==> src/rtl/chanlink_pkg.sv <==
// Shared constants, state encoding and descriptor layout for the channel-link event builder.
package chanlink_pkg;

   localparam int NCHIP   = 6;
   localparam int NCHAN   = 16;
   localparam int SAMP_AW = 9;
   localparam int EVT_DW  = 37;
   localparam int WD_W    = 18;
   localparam int CHIP_W  = 3;
   localparam int CHAN_W  = 4;
   localparam int SMAX_W  = 7;
   localparam int NUM_W   = 24;
   localparam int BXN_W   = 12;

   localparam int EVT_BXN_LSB  = 0;
   localparam int EVT_NUM_LSB  = 12;
   localparam int EVT_OVLP_BIT = 36;

   typedef enum logic [1:0] {
      ST_IDLE = 2'd0,
      ST_HDR  = 2'd1,
      ST_READ = 2'd2,
      ST_TAIL = 2'd3
   } state_t;

   typedef struct packed {
      logic [NUM_W-1:0]   num;
      logic [BXN_W-1:0]   bxn;
      logic [SAMP_AW-1:0] ptr;
      logic               ovlp;
   } l1a_entry_t;

   function automatic logic [EVT_DW-1:0] make_desc(input l1a_entry_t e);
      logic [EVT_DW-1:0] d;
      d = '0;
      d[EVT_OVLP_BIT]            = e.ovlp;
      d[EVT_NUM_LSB +: NUM_W]    = e.num;
      d[EVT_BXN_LSB +: BXN_W]    = e.bxn;
      return d;
   endfunction

endpackage

==> src/rtl/chanlink_evt_builder_l1a_queue.sv <==
// First-word fall-through queue of pending L1A entries; a push while full is ignored.
module l1a_queue
   import chanlink_pkg::*;
#(
   parameter int QDEPTH = 4
) (
   input  logic       WCLK,
   input  logic       FIFO_RST,
   input  logic       push,
   input  logic       pop,
   input  l1a_entry_t din,
   output l1a_entry_t dout,
   output logic       empty,
   output logic       full
);

   localparam int AW = (QDEPTH > 1) ? $clog2(QDEPTH) : 1;

   l1a_entry_t    mem [QDEPTH];
   logic [AW-1:0] wr_ptr;
   logic [AW-1:0] rd_ptr;
   logic [AW:0]   count;
   logic          do_push;
   logic          do_pop;

   assign empty   = (count == '0);
   assign full    = (count == (AW+1)'(QDEPTH));
   assign do_pop  = pop && !empty;
   assign do_push = push && !full;
   assign dout    = mem[rd_ptr];

   always_ff @(posedge WCLK) begin
      if (do_push) mem[wr_ptr] <= din;
   end

   always_ff @(posedge WCLK or posedge FIFO_RST) begin
      if (FIFO_RST) begin
         wr_ptr <= '0;
         rd_ptr <= '0;
         count  <= '0;
      end else begin
         if (do_push) wr_ptr <= (wr_ptr == AW'(QDEPTH-1)) ? '0 : wr_ptr + 1'b1;
         if (do_pop)  rd_ptr <= (rd_ptr == AW'(QDEPTH-1)) ? '0 : rd_ptr + 1'b1;
         case ({do_push, do_pop})
            2'b10:   count <= count + 1'b1;
            2'b01:   count <= count - 1'b1;
            default: count <= count;
         endcase
      end
   end

endmodule

==> src/rtl/chanlink_evt_builder.sv <==
// Builds one descriptor plus a chip/channel/sample stream of flagged words per queued L1A.
module chanlink_evt_builder #(
   parameter int QDEPTH = 4,
   parameter int NCHIP  = chanlink_pkg::NCHIP,
   parameter int NCHAN  = chanlink_pkg::NCHAN
) (
   input  logic        WCLK,
   input  logic        FIFO_RST,
   input  logic        L1A,
   input  logic [23:0] L1A_NUM,
   input  logic [11:0] BXN,
   input  logic [8:0]  L1A_PTR,
   input  logic [6:0]  SAMP_MAX,
   input  logic        PAUSE,
   output logic        SMP_RDEN,
   output logic [15:0] SMP_RADDR,
   input  logic [15:0] SMP_RDATA,
   output logic        L1A_WRT_EN,
   output logic [36:0] L1A_EVT_DATA,
   output logic        WREN,
   output logic [17:0] WDATA,
   output logic        BUSY,
   output logic        L1A_OVF
);

   import chanlink_pkg::*;

   state_t             state;
   l1a_entry_t         q_din;
   l1a_entry_t         q_dout;
   l1a_entry_t         cur;
   logic               q_empty;
   logic               q_full;
   logic               q_pop;
   logic [SMAX_W-1:0]  smax;
   logic [CHIP_W-1:0]  chip;
   logic [CHAN_W-1:0]  chan;
   logic [SMAX_W-1:0]  samp;
   logic [SAMP_AW-1:0] samp_addr;
   logic               rd_en;
   logic               rd_first;
   logic               rd_last;
   logic               wrt_en;
   logic               busy;
   logic               ovf;
   logic               vld_p1;
   logic               first_p1;
   logic               last_p1;

   // An L1A overlaps when anything is in flight or already waiting.
   assign q_din = '{num: L1A_NUM, bxn: BXN, ptr: L1A_PTR, ovlp: busy | !q_empty};
   assign q_pop = (state == ST_IDLE) && !q_empty;

   l1a_queue #(.QDEPTH(QDEPTH)) u_queue (
      .WCLK     (WCLK),
      .FIFO_RST (FIFO_RST),
      .push     (L1A),
      .pop      (q_pop),
      .din      (q_din),
      .dout     (q_dout),
      .empty    (q_empty),
      .full     (q_full)
   );

   assign rd_en     = (state == ST_READ) && !PAUSE;
   assign rd_first  = (chip == '0) && (chan == '0) && (samp == '0);
   assign rd_last   = (chip == CHIP_W'(NCHIP-1)) && (chan == CHAN_W'(NCHAN-1)) && (samp == smax);
   assign samp_addr = cur.ptr + SAMP_AW'(samp);

   always_ff @(posedge WCLK or posedge FIFO_RST) begin
      if (FIFO_RST) begin
         state  <= ST_IDLE;
         cur    <= '0;
         smax   <= '0;
         chip   <= '0;
         chan   <= '0;
         samp   <= '0;
         wrt_en <= 1'b0;
         busy   <= 1'b0;
      end else begin
         wrt_en <= 1'b0;
         unique case (state)
            ST_IDLE: begin
               if (!q_empty) begin
                  cur    <= q_dout;
                  smax   <= SAMP_MAX;
                  chip   <= '0;
                  chan   <= '0;
                  samp   <= '0;
                  wrt_en <= 1'b1;
                  busy   <= 1'b1;
                  state  <= ST_HDR;
               end
            end
            ST_HDR: state <= ST_READ;
            ST_READ: begin
               if (rd_en) begin
                  if (rd_last) state <= ST_TAIL;
                  if (samp == smax) begin
                     samp <= '0;
                     if (chan == CHAN_W'(NCHAN-1)) begin
                        chan <= '0;
                        chip <= chip + 1'b1;
                     end else begin
                        chan <= chan + 1'b1;
                     end
                  end else begin
                     samp <= samp + 1'b1;
                  end
               end
            end
            ST_TAIL: begin
               busy  <= 1'b0;
               state <= ST_IDLE;
            end
            default: state <= ST_IDLE;
         endcase
      end
   end

   // p1: read data returns one cycle after the enable, flags travel with it
   always_ff @(posedge WCLK or posedge FIFO_RST) begin
      if (FIFO_RST) begin
         vld_p1   <= 1'b0;
         first_p1 <= 1'b0;
         last_p1  <= 1'b0;
         ovf      <= 1'b0;
      end else begin
         vld_p1   <= rd_en;
         first_p1 <= rd_en && rd_first;
         last_p1  <= rd_en && rd_last;
         ovf      <= ovf | (L1A & q_full);
      end
   end

   assign SMP_RDEN     = rd_en;
   assign SMP_RADDR    = {chip, chan, samp_addr};
   assign L1A_WRT_EN   = wrt_en;
   assign L1A_EVT_DATA = make_desc(cur);
   assign WREN         = vld_p1;
   assign WDATA        = vld_p1 ? {last_p1, first_p1, SMP_RDATA} : '0;
   assign BUSY         = busy;
   assign L1A_OVF      = ovf;

endmodule
==> config.mk <==
export PLATFORM = asap7
export DESIGN_NAME = chanlink_evt_builder
export DESIGN_NICKNAME = d
export VERILOG_FILES = /design/src/rtl/chanlink_pkg.sv /design/src/rtl/chanlink_evt_builder_l1a_queue.sv /design/src/rtl/chanlink_evt_builder.sv
export SDC_FILE = /design/constraint.sdc
export NUM_CORES = 1
export LEC_CHECK = 0
export ABC_AREA = 1
export ABC_CLOCK_PERIOD_IN_PS = 320
export CAP_MARGIN = 30
export CELL_PAD_IN_SITES_DETAIL_PLACEMENT = 2
export CELL_PAD_IN_SITES_GLOBAL_PLACEMENT = 2
export CORE_ASPECT_RATIO = 1.4
export CORE_MARGIN = 3
export CORE_UTILIZATION = 42
export CORNER = TC
export CTS_CLUSTER_DIAMETER = 30
export CTS_CLUSTER_SIZE = 20
export DETAILED_ROUTE_END_ITERATION = 10
export DONT_BUFFER_PORTS = 1
export PLACE_DENSITY_LB_ADDON = 0.1
export REMOVE_ABC_BUFFERS = 1
export SLEW_MARGIN = 10
export SYNTH_ARGS = -nofsm -noshare
export SYNTH_HDL_FRONTEND = slang
export SYNTH_SLANG_ARGS = --single-unit
export TNS_END_PERCENT = 5
==> constraint.sdc <==
# times in ps, capacitances in fF
create_clock -name WCLK -period 320 [get_ports WCLK]
set_input_delay 0 -clock WCLK [delete_from_list [all_inputs] [get_ports WCLK]]
set_output_delay 0 -clock WCLK [all_outputs]
set_load 0.5 [all_outputs]
### Word level (Yosys, flattened, before mapping)

Memory sizes are Yosys's and may differ from the RTL's. A register that Yosys moved wholly into a read port is not among the register bits.
Index checks and enable logic that the tools add are counted.

* bitwise logic cells: 4
* add/subtract/negate cells: 8
* equal/unequal tests: 16
* muxes and demuxes: 28
* reductions and logical operators: 27

Operator list (number)
* two-way mux 7 bit: 3
* two-way mux 18 bit: 1
* two-way mux 4 bit: 4
* case mux 7 bit (2 select lines): 1
* two-way mux 3 bit: 4
* case mux 3 bit (2 select lines): 2
* equality test 2 bit, second input constant: 5
* logical AND 1 bit: 10
* two-way mux 2 bit: 5
* adder 9 x 7 -> 9 bit: 1
* case mux 2 bit (4 select lines): 1
* case mux 4 bit (2 select lines): 1
* adder 7 x 1 -> 7 bit, second input constant: 1
* equality test 7 bit: 1
* zero test 7 bit: 1
* adder 3 x 1 -> 3 bit, second input constant: 2
* equality test 3 bit, second input constant: 2
* zero test 3 bit: 2
* != test 2 bit, second input constant: 3
* AND reduction 3 bit: 2
* nonzero test 2 bit: 3
* two-way mux 1 bit: 5
* AND reduction 5 bit: 1
* adder 2 x 1 -> 2 bit, second input constant: 2
* 14 further kinds: 20

* register bits after elaboration: 36
* bits in writable memories: 184
* memories: 1
* word-level logic and storage cells: 98
* output and inout bits: 76
* input port bits: 72

Memories
* u_queue.mem: depth 4, bits a word 46, read ports 1, clocked after Yosys merged registers in 1, wr ports 1, RTL line chanlink_evt_builder_l1a_queue.sv:19 `l1a_entry_t mem [QDEPTH];`

### Logic depth before layout (Yosys ltp)

Gate-level depths: netlist of the first run.

* depth in word-level cells: 6
* depth in mapped cells: 9
* gate-level depth less buffers: 8

### Modules after synthesis

Synthesis of the first run repeated with hierarchy kept, for this count alone.

* cells, all modules: 1366
* area, all modules: 181.229 um^2

By module, submodules not included
* l1a_queue: instances 1, cells each 903, seq. area each 56.308 um^2, area an instance 118.623 um^2
* chanlink_evt_builder: instances 1, cells each 463, seq. area each 28.431 um^2, area an instance 62.607 um^2

### Least setup slack after synthesis of the first run

No wires, ideal clock.

* path type: reg-to-reg
* from: reg u_queue.count[0]
* to: mem u_queue.mem[2][0] (netlist bit)
* required time: 302.5 ps
* library setup time: 17.5 ps
* arrival: 247.1 ps
* path slack: 55.5 ps
* period minus slack after synthesis: 264.5 ps
* cell stages (with the launch flop): 9
* buffers on the path: 2
* path through: DFFASRHQNx1 > AND2x4 > AO21x2 > INVx4 > NAND2x2 > NOR2x2 > BUFx12f > BUFx3 > OA21x2

* word-level cells in the longest chain between the ends: 5
* elaborated cells on any way between the ends: 8
* classes of those cells: eq/ne: 1; mux: 2; bitwise: 1; reduce/logical: 4

Ends and longest elaborated chain
* start: declaration: RTL line chanlink_evt_builder_l1a_queue.sv:22 `logic [AW:0] count;`
* start signal: assignment: RTL line chanlink_evt_builder_l1a_queue.sv:45 `2'b10: count <= count + 1'b1;`
* start signal: assignment: RTL line chanlink_evt_builder_l1a_queue.sv:46 `2'b01: count <= count - 1'b1;`
* start signal: assignment: RTL line chanlink_evt_builder_l1a_queue.sv:47 `default: count <= count;`
* equality test 3 bit: RTL line chanlink_evt_builder_l1a_queue.sv:27 `assign full = (count == (AW+1)'(QDEPTH));`
* zero test 1 bit: RTL line chanlink_evt_builder_l1a_queue.sv:29 `assign do_push = push && !full;`
* logical AND 1 bit: RTL line chanlink_evt_builder_l1a_queue.sv:29
* two-way mux 1 bit: RTL line chanlink_evt_builder_l1a_queue.sv:33 `if (do_push) mem[wr_ptr] <= din;`
* two-way mux 1 bit (implied by the code): RTL line chanlink_evt_builder_l1a_queue.sv:33
* end: declaration: RTL line chanlink_evt_builder_l1a_queue.sv:19

Several ways; a longest one is shown, not always the timed one.

### Worst setup path in the final report of the first run

* from: reg samp[5]
* to: out SMP_RADDR[8]

* word-level cells in the longest chain between the ends: 1

Ends and longest elaborated chain
* start: declaration: RTL line chanlink_evt_builder.sv:38 `logic [SMAX_W-1:0] samp;`
* start signal: assignment: RTL line chanlink_evt_builder.sv:108 `samp <= samp + 1'b1;`
* adder 9 x 7 -> 9 bit: RTL line chanlink_evt_builder.sv:68 `assign samp_addr = cur.ptr + SAMP_AW'(samp);`
* end: declaration: RTL line chanlink_evt_builder.sv:16 `output logic [15:0] SMP_RADDR,`

No other way between the ends.

==> results.py, run 1 <==
metrics = {
    "status": {
        "run_status": "complete, no violations",
    },
    "grt": {
        "maximum_number_of_pins_on_one_net_before_global_route_repair": 95,
        "grt_overflow": 0,
        "grt_pass1_wl_mm": 7.17,
        "grt_pass1_vias": 12600,
        "grt_util_all_layers_pct": 7.71,
    },
    "detailed_routing": {
        "wl_m2_mm": 1.84,
        "drtAntennaViolNets": 0,
        "post_drt_via_cell_ratio": 6.79,
        "detailroute.via_count": 12600,
        "top_signal_layer_used": "M5",
        "route.detailed.wl_per_inst_um": 2.57,
        "iteration_0_drc_markers": 216,
        "m4WireLength_um": 351,
        "detailedRoute.firstPassIterationCount": 4,
        "drcViolationCount": 0,
        "dr_wl_m3_mm": 2.48,
        "wirelength_mm": 4.76,
    },
    "worst_setup_path": {
        "worst_path_dominant_cell_family": "XOR/XNOR gates",
        "critical-path-top-cell-by-count": "XNOR2x2",
        "cp_slowest_cell": "DFFASRHQNx1",
        "worstPathMaxFanout": 2,
        "worst-endpoint-required_ps": 320,
        "critical_path_class": "flip-flop to output pin",
        "end_kind": "output pin",
        "crit_arrival_ps": 317,
        "worstPathCellList": "BUFx3 > XNOR2x2 > NOR2x1 > AND2x2 > NAND2x1 > AOI21x1 > XNOR2x2",
        "slowest_delay_ps": 62,
        "buffers_plus_inverters_on_the_worst_setup_path": 1,
        "critPathLaunchType": "flip-flop",
    },
    "sta": {
        "report.final.slew_viol_count": 0,
        "fin_crit_ps": 317,
        "worst_pin_slew_ps": 161,
        "worst_case_headroom_to_the_max_slew_limit_pct": 49.8,
        "final.period_utilization_pct": 99.1,
        "max_clock_freq_mhz": 3150,
        "timing_hold_violations_final": 0,
        "rsz0062_at_grt": "yes",
        "finalSetupViolations": 0,
        "timing.clock.skew_ps": 10.4,
        "finalHoldWorstSlack_ps": 3.00,
    },
    "synth": {
        "synth_top_cell_by_area": "DFFHQNx1",
        "syn_inst": 1310,
        "synth.top_cells.by_area": "DFFHQNx1 30%, AO21x1 20%, DFFASRHQNx1 17%",
        "ys_ff_latch": 266,
        "avgSynthCellArea_um2": 0.137,
        "unique_masters_post_synth": 34,
        "syn_area_um2": 180,
        "share_of_flip_flops_with_an_asynchronous_set_or_reset_pct": 30.8,
        "yosysSeqAreaShare_pct": 47.1,
        "yosys_warnings": 1,
        "yosys_most_used_dff": "DFFHQNx1",
        "synth_top_area_share_pct": 29.8,
    },
    "die": {
        "std_cell_rows": 89,
        "floorplan.initialDensity_pct": 42.9,
        "die-height_um": 30.5,
        "die_w_um": 23.5,
        "design.portCount": 148,
        "die-area_um2": 716,
        "core-area_um2": 419,
    },
    "clock_network": {
        "cts_tree": "built",
        "worst_skew_pair.late_latency_ps": 89,
        "tritoncts_num_sinks": 266,
        "ctsLongestPathBuffers": 3,
        "cts_root_buf": "BUFx8",
        "htree_levels": 1,
        "cts_made_buffers": 17,
        "clk_pin_slew_ps": 17,
    },
    "job": {
        "timing.max_cap.violations": 0,
    },
    "cells_and_area": {
        "syn2layout_area_growth_pct": 18.2,
        "layout_commonest_cell": "AO21x1",
        "num-fill-cells": 2824,
        "antennaDiodeCount": 0,
        "final_stage_net_count": 1733,
        "multiInputGateArea_um2": 79.4,
        "register_area_um2": 84.7,
        "utilization_pct": 50.7,
        "layout-drive-gt1-share_pct": 30.2,
        "layout.cells.most_common_list": "417 x AO21x1, 326 x BUFx2, 212 x NOR2x1",
        "design_area_um2": 213,
    },
    "power": {
        "vdd_drop_max_mv": 4.41,
        "p_leak_nw": 175,
        "cellPowerDensity_nw_per_um2": 19200,
    },
    "min_path": {
        "worst_hold_path_type": "primary input to asynchronous set/reset pin",
    },
    "place": {
        "gp_congestion": 0.531,
        "place_hpwl_mm": 2.88,
        "portBuffers": 0,
        "placed_area_um2": 181,
    },
}
kinds of logic after synthesis:
group / after synthesis / share of synthesized area, %
AND/OR/NAND/NOR: 303 / 15.4
XOR/XNOR: 29 / 2.59
adder cells (fa/ha/maj): 2 / 0.187
AO/OA/AOI/OAI: 506 / 25.9
flip-flops: 266 / 47.1
buffers and inverters: 203 / 8.72
other: 1 / 0.0243
synth_stat cells (15+ instances only):
cell	n
AO21x1	417
INVx1	76
NOR2x1	212
XOR2x2	15
BUFx3	16
NAND2x1	31
DFFASRHQNx1	82
AND2x2	23
BUFx12f	15
BUFx2	91
OAI21x1	61
DFFHQNx1	184
final timing paths:
kind,from,cells past startpoint,slack [ps],endpoint
max,samp[5],7,3,SMP_RADDR[8]
min,FIFO_RST,6,3,L1A_EVT_DATA[1]
min in group WCLK,SAMP_MAX[5],6,3,smax[5]
max reg2reg,u_queue.count[0],9,8,u_queue.mem[0][28]
max in group asynchronous,FIFO_RST,7,192,cur[3]
min reg2reg,L1A_EVT_DATA[17],1,56,L1A_EVT_DATA[17]
what timing repair did:
item / in CTS / in global routing
setup endpoints to repair: 5 / 17
pin swaps: 8 / 8
gates resized for setup: 1 / 8
setup buffers: 18 / 8
hold endpoints to repair: 293 / 7
hold buffers: 308 / 7
cloned: 0 / 0
routing by layer:
layer  vias up  global-route usage [%]
M7           -                       0
M6           0                       0
M5           0                    1.24
M4          81                    2.34
M3         455                    17.2
M2        7137                    16.2
M1        4887                       -
flip-flops by register name (all words and copies together) (netlist names), 2 cells and up:
| signal | cells |
|---|---|
| chip | 3 |
| L1A_EVT_DATA | 37 |
| samp | 7 |
| state | 2 |
| u_queue.rd_ptr | 2 |
| u_queue.count | 3 |
| smax | 7 |
| cur | 9 |
| u_queue.wr_ptr | 2 |
| u_queue.mem | 184 |
| chan | 4 |
stage by stage:
step	total power [mW]	setup TNS (ps)	instances	setup WS, ps
floorplan	2.96	-28533	1268	-443
global placement	3.11	0	1481	29.5
detailed placement	3.14	0	1481	22.5
CTS	4.06	-2.72	1837	-2.72
global route	4.21	-15.2	1849	-7.41
finish	4.07	0	1849	2.79
power breakdown:
part           leakage [nW]  internal (mW)  total (mW)  switching (mW)
logic                   111          0.851        1.51           0.662
registers              54.4           1.56        1.83           0.265
clock network          9.12          0.373       0.731           0.358
total                   175           2.79        4.07            1.28
cell type report:
cell class / count / share of cell area [%]
tie cells: 82 / 1.69
repair buffers: 373 / 13.9
multi-input cells: 840 / 37.4
inverters: 80 / 1.76
clock inverters: 2 / 0.247
well taps: 178 / 2.44
clock buffers: 28 / 2.74
flip-flops and latches: 266 / 39.9
worst reg2reg max path, stage delays in order (launching register included):
cell and delay (ps):
DFFASRHQNx1 68, AND2x4 30, AO21x2 36, INVx4 21, NAND2x2 17, NOR2x2 21, BUFx6f 35, NOR2x1 35
AO21x1 25, BUFx2 19
(Power assumes the default switching activity.)
==> run 2, diff against run 1 <==
==> constraint.sdc (replaced) <==
# times in ps, capacitances in fF
create_clock -name WCLK -period 320 [get_ports WCLK]
set_input_delay 48 -clock WCLK [delete_from_list [all_inputs] [get_ports WCLK]]
set_output_delay 48 -clock WCLK [all_outputs]
set_load 0.5 [all_outputs]
==> run 2 against run 1 <==
Net effect: the run now ends with negative setup slack unresolved; clock power shrank 2%; first-iteration DRC count down 11%; global-route usage down 0.60 points; via count decreased by 6.1%; clock-buffer cell count decreased by 1; flip-flop and latch count stayed put; sequential power is essentially flat; non-clock buffer count fell by 147; critical path type unchanged; highest routed layer unchanged.
==> results.py, run 2 (synthesis gave the netlist of run 1 again) <==
metrics = {
    "sta": {
        "fin_crit_ps": 349,
        "worst_pin_slew_ps": 159,
        "final.period_utilization_pct": 109,
        "report.final.slew_viol_count": 0,
        "worst_slack_ps": -29.5,
        "timing_hold_violations_final": 0,
        "finalSetupViolations": 6,
        "worst_case_headroom_to_the_max_slew_limit_pct": 50.2,
        "rsz0062_at_grt": "yes",
        "max_clock_freq_mhz": 2860,
        "timing.setup.tns_ps": -121,
        "timing.clock.skew_ps": 7.73,
    },
    "detailed_routing": {
        "dr_wl_m3_mm": 2.18,
        "m4WireLength_um": 300,
        "drtAntennaViolNets": 0,
        "iteration_0_drc_markers": 192,
        "wl_m2_mm": 1.75,
        "drcViolationCount": 0,
        "route.detailed.wl_per_inst_um": 2.56,
        "detailroute.via_count": 11800,
        "post_drt_via_cell_ratio": 6.94,
        "wirelength_mm": 4.35,
        "detailedRoute.firstPassIterationCount": 4,
    },
    "clock_network": {
        "ctsLongestPathBuffers": 3,
        "worst_skew_pair.late_latency_ps": 86,
        "tritoncts_num_sinks": 266,
        "cts_made_buffers": 17,
        "cts_tree": "built",
        "htree_levels": 1,
        "cts_root_buf": "BUFx8",
        "clk_pin_slew_ps": 19,
    },
    "worst_setup_path": {
        "worstPathMaxFanout": 3,
        "r2r_end": "u_queue.mem[2][2]",
        "setup.reg_to_reg.worst_slack_ps": -1,
        "critical_path_class": "flip-flop to output pin",
        "timing.reg2reg.worst_path_depth": 9,
        "source_of_the_worst_register_to_register_timing_path": "u_queue.count[0]",
        "end_kind": "output pin",
        "critPathLaunchType": "flip-flop",
        "worst-endpoint-required_ps": 272,
        "crit_arrival_ps": 301,
    },
    "place": {
        "portBuffers": 0,
        "placed_area_um2": 181,
        "place_ws_ps": 22.3,
        "place_hpwl_mm": 2.84,
        "gp_congestion": 0.537,
    },
    "die": {
        "die-height_um": 30.5,
        "die_w_um": 23.5,
        "design.portCount": 148,
        "std_cell_rows": 89,
        "die-area_um2": 716,
        "core-area_um2": 419,
        "floorplan.initialDensity_pct": 42.9,
    },
    "status": {
        "failed_checks": "negative setup slack",
        "run_status": "finished with violations",
    },
    "cells_and_area": {
        "largest_register_ffs": 184,
        "layout_commonest_cell": "AO21x1",
        "antennaDiodeCount": 0,
        "syn2layout_area_growth_pct": 12.6,
        "num-fill-cells": 2733,
        "layout.cells.most_common_list": "417 x AO21x1, 210 x NOR2x1, 184 x DFFHQNx1",
        "multiInputGateArea_um2": 79.4,
        "layout-drive-gt1-share_pct": 23.4,
        "register_area_um2": 84.7,
        "final_stage_net_count": 1586,
        "largest-register": "u_queue.mem",
        "design_area_um2": 202,
    },
    "min_path": {
        "worst_hold_path_type": "primary input to flip-flop",
        "whs_endpoint": "u_queue.mem[0][41]",
        "holdPathStages": 3,
        "hold_path_startpoint": "L1A_NUM[19]",
    },
    "power": {
        "p_total_mw": 4.03,
        "cellPowerDensity_nw_per_um2": 19900,
        "p_leak_nw": 167,
        "vdd_drop_max_mv": 5.09,
    },
    "grt": {
        "grt_overflow": 0,
        "grt_pass1_vias": 11700,
        "grt_util_all_layers_pct": 7.11,
        "maximum_number_of_pins_on_one_net_before_global_route_repair": 95,
        "grt_pass1_wl_mm": 6.63,
    },
    "job": {
        "timing.max_cap.violations": 0,
    },
}
==> run 2: cell count changes in the layout (fill, tap and decap cells not counted), moves of 2 or more <==
cell     delta
NOR2x2      +2
BUFx2     -150
BUFx6f      -4
BUFx3       +2
BUFx10      -2
NAND2x1     +2
NOR2x1      -2
INVx2       +2
NAND2x2     -2
BUFx12f     +3
==> run 2: how the worst max path moves through the flow <==
stage / from / endpoint / depth (start not counted) / slack, ps
finish: samp[0] / SMP_RADDR[6] / 7 / -29
global route: cur[3] / SMP_RADDR[8] / 6 / -43
CTS: cur[3] / SMP_RADDR[8] / 6 / -33
detailed placement: state[1] / chip[1] / 8 / 22
global placement: state[1] / chip[2] / 8 / 24
floorplan: u_queue.rd_ptr[0] / L1A_EVT_DATA[0] / 5 / -443
==> run 2: final cells by class <==
type / count / area share [%]
well taps: 178 / 2.57
multi-input cells: 840 / 39.3
inverters: 80 / 1.84
flip-flops and latches: 266 / 41.9
clock buffers: 27 / 2.84
tie cells: 82 / 1.77
repair buffers: 226 / 9.66
clock inverters: 1 / 0.187
==> run 2: metal layers <==
layer	share of wire, %	vias to the layer above	GRT usage, %
M1	-	4591	-
M2	40	6765	15.3
M3	50	370	15.3
M4	6.9	70	2.25
M5	2.7	0	1.45
M6	0	0	0
M7	0	-	0
==> run 2: stage by stage <==
step           util, %  cells  hold slack [ps]
4_1_cts           48.1   1698             1.11
3_3_place_gp      43.3   1483             51.2
6_report          48.3   1700             3.53
2_1_floorplan        -   1268             46.6
3_5_place_dp      43.3   1483             51.1
5_1_grt           48.3   1700            -1.28
==> run 2: worst max-delay path, stage by stage (launching register included) <==
cell         delay (ps)
DFFASRHQNx1          67
INVx2                18
NAND2x1              14
INVx1                15
FAx1                 27
OAI21x1              26
AOI21x1              14
XOR2x2               34
==> run 2: where the power goes <==
| part | switching (mW) | internal (mW) | total [mW] | leakage, nW |
|---|---|---|---|---|
| logic | 0.640 | 0.849 | 1.49 | 104 |
| clock network | 0.349 | 0.367 | 0.716 | 8.85 |
| registers | 0.263 | 1.57 | 1.83 | 54.4 |
==> run 2: timing repair <==
| item | 4_1_cts | 5_1_grt |
|---|---|---|
| hold buffers | 165 | 1 |
| gates resized for setup | 3 | 10 |
| endpoints found under the hold margin | 217 | 2 |
| pin swaps | 12 | 1 |
| setup endpoints to repair | 8 | 25 |
| setup buffers | 22 | 1 |
==> run 3, diff against run 2 <==
PLACE_DENSITY_LB_ADDON = 0.3   (was 0.1)
==> run 3 against run 2 <==
Net effect: the run still ends with negative setup slack unresolved; wire length increased by 5.1%; clock power about the same; first-iteration DRC count is 18% lower; flip-flop and latch count is the same; critical endpoint is now SMP_RADDR[8]; largest cell class unchanged; highest routed layer unchanged.
==> results.py, run 3 (synthesis gave the netlist of run 1 again) <==
metrics = {
    "status": {
        "run_status": "finished with violations",
        "failed_checks": "negative setup slack",
    },
    "die": {
        "core-area_um2": 419,
        "floorplan.initialDensity_pct": 42.9,
        "std_cell_rows": 89,
        "design.portCount": 148,
        "die-area_um2": 716,
        "die-height_um": 30.5,
        "die_w_um": 23.5,
    },
    "grt": {
        "maximum_number_of_pins_on_one_net_before_global_route_repair": 68,
        "grt_util_all_layers_pct": 7.37,
        "grt_pass1_vias": 12000,
        "grt_pass1_wl_mm": 6.84,
        "grt_overflow": 0,
    },
    "sta": {
        "timing.setup.tns_ps": -188,
        "finalHoldWorstSlack_ps": 4.01,
        "timing.clock.skew_ps": 9.11,
        "timing_hold_violations_final": 0,
        "worst_pin_slew_ps": 184,
        "fin_crit_ps": 362,
        "worst_slack_ps": -41.6,
        "final.period_utilization_pct": 113,
        "finalSetupViolations": 8,
        "report.final.slew_viol_count": 0,
        "worst_case_headroom_to_the_max_slew_limit_pct": 42.5,
        "rsz0062_at_grt": "yes",
        "max_clock_freq_mhz": 2770,
    },
    "clock_network": {
        "htree_levels": 1,
        "cts_tree": "built",
        "worst_skew_pair.late_latency_ps": 88,
        "tritoncts_num_sinks": 266,
        "cts_root_buf": "BUFx8",
        "clk_pin_slew_ps": 20,
        "cts_made_buffers": 17,
        "ctsLongestPathBuffers": 3,
    },
    "place": {
        "gp_congestion": 0.543,
        "post-place-cells": 1481,
        "place_ws_ps": 17.9,
        "portBuffers": 0,
        "place_hpwl_mm": 2.92,
    },
    "detailed_routing": {
        "drcViolationCount": 0,
        "iteration_0_drc_markers": 157,
        "route.detailed.wl_per_inst_um": 2.68,
        "drtAntennaViolNets": 0,
        "detailroute.via_count": 12000,
        "wirelength_mm": 4.57,
        "detailedRoute.firstPassIterationCount": 4,
        "post_drt_via_cell_ratio": 7.03,
    },
    "worst_setup_path": {
        "source_of_the_worst_register_to_register_timing_path": "u_queue.count[0]",
        "worst_path_dominant_cell_family": "XOR/XNOR gates",
        "cp_slowest_cell": "DFFASRHQNx1",
        "critPathLaunchType": "flip-flop",
        "end_kind": "output pin",
        "worstPathMaxFanout": 4,
        "buffers_plus_inverters_on_the_worst_setup_path": 0,
        "critical-path-top-cell-by-count": "XNOR2x2",
        "slowest_delay_ps": 69,
        "crit_arrival_ps": 314,
        "critical_path_class": "flip-flop to output pin",
        "r2r_end": "u_queue.mem[2][14]",
        "timing.reg2reg.worst_path_depth": 9,
        "worst-endpoint-required_ps": 272,
        "setup.reg_to_reg.worst_slack_ps": 6,
        "worstPathCellList": "XNOR2x2 > NOR2x1 > AND2x2 > NAND2x2 > AOI21x1 > XNOR2x2",
    },
    "cells_and_area": {
        "register_area_um2": 84.7,
        "syn2layout_area_growth_pct": 12.3,
        "num-fill-cells": 2698,
        "fin_cells": 1704,
        "layout-drive-gt1-share_pct": 23.5,
        "largest_register_ffs": 184,
        "final_stage_net_count": 1591,
        "multiInputGateArea_um2": 79.4,
        "layout.cells.most_common_list": "417 x AO21x1, 212 x NOR2x1, 184 x DFFHQNx1",
        "layout_commonest_cell": "AO21x1",
        "antennaDiodeCount": 0,
        "largest-register": "u_queue.mem",
    },
    "min_path": {
        "worst_hold_path_type": "primary input to flip-flop",
        "whs_endpoint": "u_queue.mem[2][45]",
        "hold_path_startpoint": "L1A_NUM[23]",
        "holdPathStages": 3,
    },
    "power": {
        "net_switching_power_figure_mw": 1.28,
        "switching_part_of_the_total_power_pct": 31.6,
        "vdd_drop_max_mv": 5.42,
        "cellPowerDensity_nw_per_um2": 20000,
        "clockPowerShare_pct": 17.7,
        "p_total_mw": 4.04,
        "pwr-share-seq_pct": 45.3,
        "p_comb_share_pct": 36.9,
        "internal_power_summed_over_all_cells_mw": 2.77,
        "p_leak_nw": 165,
    },
    "job": {
        "timing.max_cap.violations": 0,
    },
}
[run 3: worst max path at each step]
stage / start / to / slack [ps] / cells past startpoint
floorplan: u_queue.rd_ptr[0] / L1A_EVT_DATA[0] / -443 / 5
global placement: u_queue.count[0] / u_queue.mem[1][32] / 29 / 6
detailed placement: u_queue.count[2] / u_queue.mem[2][39] / 18 / 8
CTS: samp[4] / SMP_RADDR[8] / -42 / 6
global route: samp[3] / SMP_RADDR[8] / -55 / 6
finish: samp[3] / SMP_RADDR[8] / -42 / 6
[run 3: power groups by stage]
stage          clock network [mW]  logic (mW)  registers (mW)
2_1_floorplan                   0        1.12            1.84
3_3_place_gp                    0        1.25            1.86
3_5_place_dp                    0        1.27            1.87
4_1_cts                     0.725        1.46            1.83
5_1_grt                     0.752        1.57            1.85
6_report                    0.717        1.49            1.83
[run 3: per-stage QoR]
stage / utilization [%] / cell area, um2
finish: 48.2 / 202
global route: 48.2 / 202
CTS: 48.0 / 201
detailed placement: 43.1 / 181
global placement: 43.1 / 181
floorplan: - / 171
[run 3: what timing repair did]
action,in CTS,in global routing
gates resized for setup,3,9
pin swaps,10,5
cloned,0,0
endpoints found under the setup margin,8,37
setup buffers,17,5
hold buffers,174,0
endpoints found under the hold margin,228,0
[run 3: area by class of cell]
type	instances	share of cell area (%)
clock buffer	25	2.77
clock inverter	2	0.260
inverter	80	1.84
multi-input combinational	840	39.3
sequential	266	42.0
tap	178	2.57
tie	82	1.78
timing repair buffer	231	9.52
[run 3: metal layers]
layer	wire length, um	track usage [%]
M6	0	0
M2	1770	15.6
M3	2320	15.9
M7	0	0
M4	371	2.35
M5	114	1.58
[run 3: worst reg2reg max path: cells and delay by family (launching register included)]
| kind | cells | stage delay [ps] |
|---|---|---|
| buf+inv | 3 | 72 |
| compound gates | 2 | 60 |
| simple gates | 4 | 106 |
| flops | 1 | 68 |
